[config.mk]
export PLATFORM = asap7
export DESIGN_NAME = disp_sched
export DESIGN_NICKNAME = d
export VERILOG_FILES = /design/src/rtl/disp_sched_pkg.sv /design/src/rtl/disp_sched_rr_arbiter.sv /design/src/rtl/disp_sched.sv
export SDC_FILE = /design/constraint.sdc
export NUM_CORES = 1
export LEC_CHECK = 0
export BUFFER_PORTS_ARGS = -buffer_cell BUFx3_ASAP7_75t_R
export CORE_ASPECT_RATIO = 1.25
export CORE_MARGIN = 2
export CORE_UTILIZATION = 57
export CORNER = BC
export DETAILED_ROUTE_END_ITERATION = 7
export PLACE_DENSITY = 0.84
export SYNTH_ARGS = -nofsm -noshare
export SYNTH_HDL_FRONTEND = slang
export SYNTH_SLANG_ARGS = --single-unit
[constraint.sdc]
# times in ps, capacitances in fF
create_clock -name clk -period 430 [get_ports clk]
set_input_delay 86 -clock clk [delete_from_list [all_inputs] [get_ports clk]]
set_output_delay 86 -clock clk [all_outputs]
set_load 1 [all_outputs]
[src/rtl/disp_sched_pkg.sv]
// Shared definitions for the display scheduler.
//   state_t     : scheduler FSM encoding (IDLE / OWN)
//   DIGIT_W     : width of one BCD digit
//   DISP_DIGITS : digits on the display
//   WORD_W      : width of one client's digit word {d3,d2,d1,d0}
package disp_sched_pkg;

  localparam int DIGIT_W     = 4;
  localparam int DISP_DIGITS = 4;
  localparam int WORD_W      = DIGIT_W * DISP_DIGITS;

  typedef enum logic {
    IDLE = 1'b0,
    OWN  = 1'b1
  } state_t;

endpackage

[src/rtl/disp_sched_rr_arbiter.sv]
// Combinational round-robin pick.
//   req      : request vector
//   ptr      : index where the search starts; the search wraps past N-1 to 0
//   pick     : one-hot winner, zero when nothing requests
//   pick_idx : binary index of the winner (0 when nothing requests)
//   valid    : some request was found
module rr_arbiter #(
  parameter int N  = 3,
  parameter int PW = $clog2(N)
) (
  input  logic [N-1:0]  req,
  input  logic [PW-1:0] ptr,
  output logic [N-1:0]  pick,
  output logic [PW-1:0] pick_idx,
  output logic          valid
);

  // Two passes instead of a modulo index: first the slots at or above ptr,
  // then the wrapped slots below it.
  always_comb begin
    // NOTE: every output gets a default before the search so no path leaves
    // a value unassigned, which would otherwise infer a latch.
    pick     = '0;
    pick_idx = '0;
    valid    = 1'b0;
    for (int i = 0; i < N; i++) begin
      if (!valid && req[i] && (i >= int'(ptr))) begin
        pick[i]  = 1'b1;
        pick_idx = PW'(i);
        valid    = 1'b1;
      end
    end
    for (int i = 0; i < N; i++) begin
      if (!valid && req[i] && (i < int'(ptr))) begin
        pick[i]  = 1'b1;
        pick_idx = PW'(i);
        valid    = 1'b1;
      end
    end
  end

endmodule

[src/rtl/disp_sched.sv]
// Shares the 4-digit 7-segment driver between N_REQ clients with round-robin
// arbitration, a minimum ownership time and per-client blink.
//   clk, rst_n   : clock, asynchronous active-low reset
//   tick         : one-clk timebase strobe for hold and blink counters
//   req, blink   : per-client request level and blink request
//   req_bcd      : client i digits at [16i+15:16i] = {d3,d2,d1,d0}
//   gnt          : one-hot owner, zero when idle
//   en_7seg      : display enable (blink applied here)
//   bcd0..bcd3   : owner's digits, one clock behind req_bcd; bcd0 = rightmost
//   busy         : some client owns the display
module disp_sched
  import disp_sched_pkg::*;
#(
  parameter int N_REQ       = 3,
  parameter int HOLD_TICKS  = 8,
  parameter int BLINK_TICKS = 4,
  parameter int CNT_W       = 8
) (
  input  logic                      clk,
  input  logic                      rst_n,
  input  logic                      tick,
  input  logic [N_REQ-1:0]          req,
  input  logic [N_REQ-1:0]          blink,
  input  logic [WORD_W*N_REQ-1:0]   req_bcd,
  output logic [N_REQ-1:0]          gnt,
  output logic                      en_7seg,
  output logic [DIGIT_W-1:0]        bcd0,
  output logic [DIGIT_W-1:0]        bcd1,
  output logic [DIGIT_W-1:0]        bcd2,
  output logic [DIGIT_W-1:0]        bcd3,
  output logic                      busy
);

  localparam int               PW         = $clog2(N_REQ);
  localparam logic [CNT_W-1:0] HOLD_LOAD  = CNT_W'(HOLD_TICKS);
  localparam logic [CNT_W-1:0] BLINK_LOAD = CNT_W'(BLINK_TICKS);

  state_t           state;
  logic [PW-1:0]    owner;
  logic [PW-1:0]    rr_ptr;
  logic [CNT_W-1:0] hold_cnt;
  logic [CNT_W-1:0] blink_cnt;
  logic             phase;

  logic [N_REQ-1:0] pick;
  logic [PW-1:0]    pick_idx;
  logic             pick_valid;
  logic [PW-1:0]    after_owner;
  logic [PW-1:0]    arb_ptr;
  logic             owner_req;
  logic             do_grant;
  logic             do_idle;
  logic             phase_toggle;
  logic             phase_next;
  logic [WORD_W-1:0] owner_word;

  assign after_owner = (owner == PW'(N_REQ - 1)) ? '0 : owner + 1'b1;
  assign owner_req   = req[owner];
  assign owner_word  = req_bcd[int'(owner)*WORD_W +: WORD_W];

  // In OWN the search starts just past the owner and the owner is masked
  // out, which covers both the release hand-off and the hold-expiry rotation.
  assign arb_ptr = (state == OWN) ? after_owner : rr_ptr;

  rr_arbiter #(.N(N_REQ), .PW(PW)) u_arb (
    .req      (req & ~gnt),
    .ptr      (arb_ptr),
    .pick     (pick),
    .pick_idx (pick_idx),
    .valid    (pick_valid)
  );

  // Release takes priority over hold expiry; a grant reloads the counters,
  // so a coincident tick is ignored.
  assign do_grant = pick_valid &&
                    ((state == IDLE) || !owner_req || (hold_cnt == '0));
  assign do_idle  = (state == OWN) && !owner_req && !pick_valid;

  // The blink phase runs whether or not the owner currently asks for blink.
  assign phase_toggle = tick && (blink_cnt <= CNT_W'(1));
  assign phase_next   = phase ^ phase_toggle;

  // NOTE: registers use non-blocking assignments so every right-hand side
  // sees the pre-edge value regardless of statement order.
  always_ff @(posedge clk or negedge rst_n) begin
    if (!rst_n) begin
      state     <= IDLE;
      gnt       <= '0;
      owner     <= '0;
      rr_ptr    <= '0;
      hold_cnt  <= '0;
      blink_cnt <= '0;
      phase     <= 1'b0;
      en_7seg   <= 1'b0;
      busy      <= 1'b0;
      {bcd3, bcd2, bcd1, bcd0} <= '0;
    end else begin
      if ((state == OWN) && !owner_req) rr_ptr <= after_owner;

      // Digits always follow the owner of the current cycle.
      if ((state == OWN) && !do_idle) {bcd3, bcd2, bcd1, bcd0} <= owner_word;
      else                            {bcd3, bcd2, bcd1, bcd0} <= '0;

      if (do_grant) begin
        state     <= OWN;
        gnt       <= pick;
        owner     <= pick_idx;
        hold_cnt  <= HOLD_LOAD;
        blink_cnt <= BLINK_LOAD;
        phase     <= 1'b1;
        en_7seg   <= 1'b1;
        busy      <= 1'b1;
      end else if ((state == IDLE) || do_idle) begin
        state     <= IDLE;
        gnt       <= '0;
        hold_cnt  <= '0;
        blink_cnt <= '0;
        phase     <= 1'b0;
        en_7seg   <= 1'b0;
        busy      <= 1'b0;
      end else begin
        if (tick && (hold_cnt != '0)) hold_cnt <= hold_cnt - 1'b1;
        if (phase_toggle)   blink_cnt <= BLINK_LOAD;
        else if (tick)      blink_cnt <= blink_cnt - 1'b1;
        phase   <= phase_next;
        en_7seg <= blink[owner] ? phase_next : 1'b1;
      end
    end
  end

endmodule

==> results.cfg, run 1 <==
[logic_synthesis]
ys_seq_area_share_pct = 45.31
yosysWarnings = 1
synth.avg_cell_area_um2 = 0.1417
synthCells = 248
netlist_area_um2 = 35.14
synth.distinct_cells = 31
ys_ff_latch = 42

[outcome]
status = finished clean

[placement]
placed_area_um2 = 44.54
place_hpwl_um = 611.5
place_inst = 417
place.port_buffers = 77
place_congestion = 0.5461

[cts]
cts_tree = built
clk_path_buf_depth = 2
cts_root_buffer = BUFx2
cts_setup_buffers = 0
postCtsHoldBufs = 0
cts_buffers = 5
clkSinkCount = 42
clkSlewWorstSetupHoldPaths_ps = 30
clock_latency_ps = 42
cts_max_level = 2
cts_resized = 0

[floorplanning]
die_h_um = 12.78
die_area_um2 = 140.8
ios = 78
start_util_pct = 60.27
coreArea_um2 = 58.31
num_rows = 31
die_w_um = 11.02

[sta]
clock.fmax_mhz = 3208
fin_crit_sh_pct = 72.50
rsz0062_at_grt = no
fin_crit_ps = 311.7
slew_viol_final = 0
finClkSkew_ps = 5.167
tns_ps = 0
finalHoldViolCount = 0
setup_viol = 0
slew_headroom_pct = 65.13
worstMarginPinSlew_ps = 111.6

[pwr]
power_mw = 0.8243
ir_worst_vdd_mv = 4.147
p_per_area_nw_per_um2 = 18180
leakage_nw = 23.26

[critical_path]
cp-start-kind = register
crit_type = register to register
required_ps = 469
end_kind = register
worstPathArrival_ps = 351
path_max_fanout = 22
reg2reg_slack_ps = 118

[final_layout]
fin_nets = 419
fin_area_um2 = 45.33
n_antenna_cell = 0
seq_area_um2 = 15.92
fillers = 319
area_growth_pct = 29.00
multi_input_area_um2 = 16.93
instances_no_fill = 425
drive_gt1_share_pct = 43.80

[flow_run]
drv_cap = 0

[routing]
vias_per_cell = 6.332
vias = 2691
wl_per_cell_um = 1.805
wl_um = 767
dr.pass1.iters = 3
ant_nets = 0
drc = 0
first_iter_violations = 73

[global_route]
grt_max_degree = 43
grt_pass1_wl_um = 1219
grt_util_all_layers_pct = 6.640
grt-ovfl-total = 0
grt_pass1_vias = 2505

[worst_hold_path]
hp-class = register to register
## cells by family (layout without fill, tap and decap cells)
kind of cell / after synthesis / in the layout / synth area share, %
simple gates: 86 / 86 / 21.87
flops: 42 / 42 / 45.31
other cells: 1 / 42 / 0.1245
compound gates: 75 / 75 / 23.57
xor+xnor: 6 / 6 / 2.739
buf+inv: 38 / 112 / 6.390
## through the flow
stage / setup slack (ps) / hold slack [ps] / utilization [%]
5_1_grt: 102.3 / 42.77 / 77.74
3_3_place_gp: 121.5 / 41.65 / 76.39
6_report: 118.3 / 41.44 / 77.74
3_5_place_dp: 119.4 / 41.76 / 76.39
2_1_floorplan: 202.6 / 38.88 / -
4_1_cts: 116.1 / 41.24 / 77.74
## synth_stat cells
| library cell | instances | area [um^2] |
|---|---|---|
| AND2x4 | 1 | 0.1458 |
| TIEHIx1 | 1 | 0.04374 |
| XNOR2x2 | 4 | 0.6415 |
| AND3x1 | 15 | 1.312 |
| NOR2x1 | 7 | 0.6124 |
| BUFx6f | 2 | 0.2916 |
| OAI21x1 | 7 | 0.8165 |
| AND5x1 | 1 | 0.1166 |
| OA211x2 | 4 | 0.4666 |
| DFFASRHQNx1 | 42 | 15.92 |
| AO22x2 | 1 | 0.1458 |
| INVx1 | 24 | 1.050 |
| AO22x1 | 16 | 2.100 |
| XOR2x2 | 2 | 0.3208 |
| AO32x2 | 1 | 0.1312 |
| AOI221x1 | 1 | 0.2041 |
| OA21x2 | 10 | 1.021 |
| AND2x2 | 45 | 3.937 |
| OR2x2 | 2 | 0.1750 |
| AND4x1 | 3 | 0.3062 |
| BUFx2 | 10 | 0.7290 |
| OR4x1 | 2 | 0.2041 |
| AOI21x1 | 6 | 0.6998 |
| BUFx3 | 1 | 0.08748 |
| AO21x2 | 1 | 0.1021 |
| INVx4 | 1 | 0.08748 |
| OR3x1 | 4 | 0.3499 |
| AOI22x1 | 1 | 0.1458 |
| AOI211x1 | 1 | 0.1750 |
| AO21x1 | 26 | 2.274 |
| NAND2x1 | 6 | 0.5249 |
## cell type report
cell class | instances | area share (%)
Inverter | 25 | 2.509
Timing Repair Buffer | 79 | 15.25
Clock inverter | 2 | 0.4181
Tap cell | 62 | 3.988
Clock buffer | 6 | 1.319
Multi-Input combinational cell | 167 | 37.34
Sequential cell | 42 | 35.12
Tie cell | 42 | 4.053
## placed cells by master (no fill, tap or decap), types with 2 or more instances in the layout
cell type    instances
OAI21x1              7
OR2x2                2
INVx1               24
AND3x1              15
OR3x1                4
INVx4                2
AO21x1              26
AO22x1              16
NAND2x1              6
AOI21x1              6
AND4x1               3
OA21x2              10
XNOR2x2              4
OR4x1                2
DFFASRHQNx1         42
TIEHIx1             42
BUFx3               79
NOR2x1               7
AND2x2              45
BUFx2                5
OA211x2              4
XOR2x2               2
## state kept, by name, indices dropped and copies added, names as in the netlist
name	count
gnt	3
bcd0	4
blink_cnt	8
owner	2
phase	1
hold_cnt	8
rr_ptr	2
bcd2	4
bcd1	4
bcd3	4
en_7seg	1
state	1
## routing by layer
metal | global-route usage, % | vias up | routed length, um
M5 | 2.993 | 0 | 57
M2 | 13.70 | 1413 | 257
M1 | - | 1024 | -
M4 | 3.104 | 50 | 102
M7 | 0 | - | 0
M6 | 0 | 0 | 0
M3 | 12.84 | 204 | 349
## report_power, final
part / switching, mW / total [mW] / internal [mW]
Sequential: 0.0517 / 0.266 / 0.215
Clock: 0.0519 / 0.0872 / 0.0353
Combinational: 0.207 / 0.471 / 0.264
Total: 0.311 / 0.824 / 0.514
## final timing paths
check,start,end,cells past startpoint
min,hold_cnt[7],hold_cnt[7],1
min in group asynchronous,rst_n,blink_cnt[7],1
max in group asynchronous,rst_n,bcd3[3],1
max,owner[1],blink_cnt[1],7
max reg2reg,owner[1],blink_cnt[1],7
min reg2reg,hold_cnt[7],hold_cnt[7],1
## critical path: stages (launching register included)
cell,delay (ps)
DFFASRHQNx1,89
INVx1,12
BUFx3,27
AO21x1,23
AO32x2,32
AO21x1,52
AND2x4,37
OA211x2,30
No activity file was read; power rests on OpenSTA's default activity.
==> inputs of run 2 (changes only) <==
- CORE_UTILIZATION: 57 -> 48
- PLACE_DENSITY: 0.84 -> 0.76
- clock period: 430 -> 280 ps (I/O delays scaled with it)
==> run 2 against run 1 <==
  * Utilization fell by 12 points
  * Wire length rose by 0.39%
  * Total power rose by 57%
  * Combinational power rose by 58%
  * Critical path type unchanged
  * Sequential power rose by 50%
  * Critical path depth did not move
  * Register-to-register slack got worse by 69 ps
  * Sequential share of layout area fell by 0.42 points
==> results.cfg, run 2 (synthesized netlist as in run 1, its figures left out) <==
[placement]
place_congestion = 0.5532
place_hpwl_um = 624
place_ws_ps = 54.90
place_inst = 426
placed_area_um2 = 44.98
place.port_buffers = 77

[routing]
vias = 2633
drc = 0
wl_um = 770
wl_m4_um = 93
vias_per_cell = 6.067
dr.pass1.iters = 4
first_iter_violations = 60
wl_per_cell_um = 1.774
wl_m3_um = 339
wl_m2_um = 265
ant_nets = 0

[pwr]
power_mw = 1.292
switching_share_pct = 36.89
p_int_mw = 0.8151
ir_worst_vdd_mv = 5.628
leakage_nw = 23.66
seq_power_share_pct = 30.8
power_frac_clock_pct = 11.7
share_comb_of_total_power_pct = 57.5
switchingPower_mw = 0.4764
p_per_area_nw_per_um2 = 28150

[sta]
slew_viol_final = 0
finalWorstSetupSlack_ps = 49.62
setup_viol = 0
finClkSkew_ps = 4.963
tns_ps = 0
worstMarginPinSlew_ps = 111.0
rsz0062_at_grt = no
holdWs_ps = 17.88
slew_headroom_pct = 65.30
fin_crit_sh_pct = 82.28
fin_crit_ps = 230.4
clock.fmax_mhz = 4341
finalHoldViolCount = 0

[critical_path]
path_max_fanout = 20
end_kind = register
cp-start-kind = register
worstPathArrival_ps = 265
crit_type = register to register
required_ps = 315

[worst_hold_path]
hp-class = primary input to async pin

[floorplanning]
ios = 78
die_w_um = 11.65
die_h_um = 13.57
start_util_pct = 50.63
die_area_um2 = 158.1
coreArea_um2 = 69.40
num_rows = 34

[cts]
clkSlewWorstSetupHoldPaths_ps = 28
cts_root_buffer = BUFx2
cts_buffers = 5
cts_max_level = 2
cts_tree = built
cts_resized = 0
cts_setup_buffers = 0
clock_latency_ps = 42
postCtsHoldBufs = 0
clkSinkCount = 42
clk_path_buf_depth = 2

[final_layout]
fin_nets = 422
instances_no_fill = 434
fillers = 415
layout_commonest_cell = BUFx3
area_growth_pct = 30.58
n_antenna_cell = 0
layout_common_cells = BUFx3 (82), AND2x2 (45), DFFASRHQNx1 (42), TIEHIx1 (42), AO21x1 (26)
fin_area_um2 = 45.88
drive_gt1_share_pct = 44.26
top_regs = blink_cnt: 8 flops, hold_cnt: 8 flops
utilization_pct = 66.11

[global_route]
grt_pass1_wl_um = 1219
grt_max_degree = 43
grt-ovfl-total = 0
grt_util_all_layers_pct = 5.969
grt_pass1_vias = 2497

[outcome]
status = finished clean

[flow_run]
drv_cap = 0
## run 2: final timing paths
check	cells after the start	end	slack, ps	start
setup / recovery	7	hold_cnt[7]	50	owner[1]
hold / removal	1	bcd0[2]	18	rst_n
setup reg to reg	7	hold_cnt[7]	50	owner[1]
hold reg to reg	1	hold_cnt[7]	40	hold_cnt[7]
max in group asynchronous	1	owner[1]	230	rst_n
min in group clk	3	rr_ptr[0]	29	req[0]
## run 2: cell type report
type	instances	area (um^2)	area share, %
Clock buffer	7	0.8311	1.811
Sequential cell	42	15.92	34.70
Multi-Input combinational cell	167	16.93	36.89
Tie cell	42	1.837	4.004
Tap cell	68	1.983	4.322
Timing Repair Buffer	82	7.173	15.63
Clock inverter	1	0.07290	0.1589
Inverter	25	1.137	2.479
## run 2: per-layer routing
metal,part of all wire (%),global-route usage [%],vias up
M2,34,11.90,1391
M5,9.2,3.366,0
M1,-,-,1030
M7,0,0,-
M4,12,3.201,41
M6,0,0,0
M3,44,11.05,171
## run 2: power groups by stage
stage                     combinational (mW)  clock (mW)  sequential [mW]
after floorplan                        0.617           0            0.392
after global placement                 0.741           0            0.403
after detailed placement               0.747           0            0.404
after CTS                              0.749       0.152            0.398
after global routing                   0.782       0.157            0.403
final                                  0.743       0.151            0.398
## run 2: worst max-delay path, cell delays in order (launching register included)
cell and delay (ps):
DFFASRHQNx1 54, INVx1 28, AO21x1 26, AO32x2 33
AO21x1 21, BUFx3 25, NAND2x1 24, AOI211x1 12
==> inputs of run 3 (changes only) <==
- ABC_AREA: default -> 1
- CORE_UTILIZATION: 48 -> 49
- PLACE_DENSITY: 0.76 -> 0.77
- clock period: 280 -> 210 ps (I/O delays scaled with it)
==> run 3 against run 2 <==
  * Utilization grew 0.28 points
  * Worst hold slack got worse by 14 ps
  * Die area increased by 2.5%
  * Wire length increased by 5.1%
  * Critical path depth stayed put
  * Combinational power grew 43%
  * Sequential power rose by 27%
==> results.cfg, run 3 <==
[cts]
cts_resized = 0
clock_latency_ps = 41
cts_root_buffer = BUFx2
cts_setup_buffers = 0
postCtsHoldBufs = 0
clkSlewWorstSetupHoldPaths_ps = 33
clkSinkCount = 42
clk_path_buf_depth = 2
cts_max_level = 2
cts_tree = built
cts_buffers = 5

[global_route]
grt_pass1_vias = 2652
grt_max_degree = 43
grt-ovfl-total = 0
grt_util_all_layers_pct = 6.145
grt_pass1_wl_um = 1288

[logic_synthesis]
yosysWarnings = 1
synth_area_leaders = DFFASRHQNx1 (43%), AND2x2 (6.1%), INVx1 (5.5%)
yosysMostFrequentCell = INVx1
synthTopCellsByCount = INVx1 (47), DFFASRHQNx1 (42), AND2x2 (26)
yosysTopAreaCell = DFFASRHQNx1
ys_ff_latch = 42
synthFlopType = DFFASRHQNx1
netlist_area_um2 = 37.18
synth.distinct_cells = 30
synth.avg_cell_area_um2 = 0.1352
synthCells = 275
async_flop_share_pct = 100.0
yosysTopAreaCellShare_pct = 42.82
ys_seq_area_share_pct = 42.82

[floorplanning]
die_area_um2 = 162.0
start_util_pct = 50.95
ios = 78
die_h_um = 13.74
coreArea_um2 = 72.97
num_rows = 35
die_w_um = 11.79

[sta]
fin_crit_sh_pct = 96.58
rsz0062_at_grt = no
fin_crit_ps = 202.8
finalHoldViolCount = 0
finClkSkew_ps = 3.573
slew_headroom_pct = 65.57
slew_viol_final = 0
finalWorstSetupSlack_ps = 7.176
worstMarginPinSlew_ps = 110.2
tns_ps = 0
setup_viol = 0
clock.fmax_mhz = 4930

[placement]
place_ws_ps = 13.08
place.port_buffers = 77
place_hpwl_um = 674
placed_area_um2 = 47.59
place_congestion = 0.5614

[pwr]
p_per_area_nw_per_um2 = 35610
power_mw = 1.725
leakage_nw = 24.21
ir_worst_vdd_mv = 6.813

[final_layout]
utilization_pct = 66.39
area_growth_pct = 30.31
multi_input_area_um2 = 18.02
fin_nets = 454
fillers = 424
seq_area_um2 = 15.92
fin_area_um2 = 48.45
n_antenna_cell = 0
top_regs = blink_cnt: 8 flops, hold_cnt: 8 flops
layout_common_cells = BUFx3 (82), INVx1 (47), DFFASRHQNx1 (42), TIEHIx1 (42), AND2x2 (26)
drive_gt1_share_pct = 36.43
layout_commonest_cell = BUFx3

[routing]
wl_um = 809
vias = 2773
first_iter_violations = 90
wl_per_cell_um = 1.729
ant_nets = 0
vias_per_cell = 5.925
drc = 0
dr.pass1.iters = 3

[critical_path]
critical_path.slowest_cell = DFFASRHQNx1
cp_num_buf_inv = 1
path_max_fanout = 8
cp_top_family = compound AO/OA/AOI/OAI gates
cp-start-kind = register
end_kind = register
required_ps = 239
max_stage_delay_ps = 60
worstPathArrival_ps = 231
r2r_cells = 7
crit_type = register to register
crit_cells = 7
crit_chain = AND2x2 > OAI21x1 > AOI21x1 > OAI21x1 > AOI21x1 > BUFx6f > AND3x4

[flow_run]
drv_cap = 0

[worst_hold_path]
hp-class = primary input to async pin

[outcome]
status = finished clean
-- run 3: path summary, 6_finish.rpt --
path,start,to,slack (ps)
min reg2reg,hold_cnt[3],hold_cnt[3],38
max reg2reg,owner[0],blink_cnt[3],7
min in group clk,blink[1],en_7seg,21
max in group asynchronous,rst_n,blink_cnt[2],172
max,owner[0],blink_cnt[3],7
min,rst_n,bcd0[0],4
-- run 3: cell families after synthesis --
logic type	synth area share, %
flip-flops	42.82
XOR/XNOR	2.157
AO/OA/AOI/OAI	22.47
other	0.1176
buffers and inverters	8.588
AND/OR/NAND/NOR	23.84
-- run 3: power by group --
group	internal [mW]	leakage, nW	switching (mW)
registers	0.424	4.64	0.0827
clock network	0.0443	0.442	0.113
logic	0.522	19.1	0.540
-- run 3: layer usage --
layer	vias to the layer above	GRT usage, %	routed length (um)
M4	73	3.198	74
M6	0	0	0
M2	1456	11.04	253
M7	-	0	0
M5	0	3.974	85
M1	1092	-	-
M3	152	12.08	395
-- run 3: stage by stage --
step | std cells | hold slack (ps)
detailed placement | 460 | 37.92
floorplan | 316 | 25.10
global route | 468 | 7.025
finish | 468 | 3.640
global placement | 460 | 37.83
CTS | 468 | 8.069
-- run 3: final cells by class --
type | count | area share, %
sequential | 42 | 32.86
multi-input combinational | 171 | 37.20
clock buffer | 5 | 0.7523
tie | 42 | 3.792
clock inverter | 3 | 1.023
inverter | 51 | 4.755
timing repair buffer | 84 | 15.41
tap | 70 | 4.213
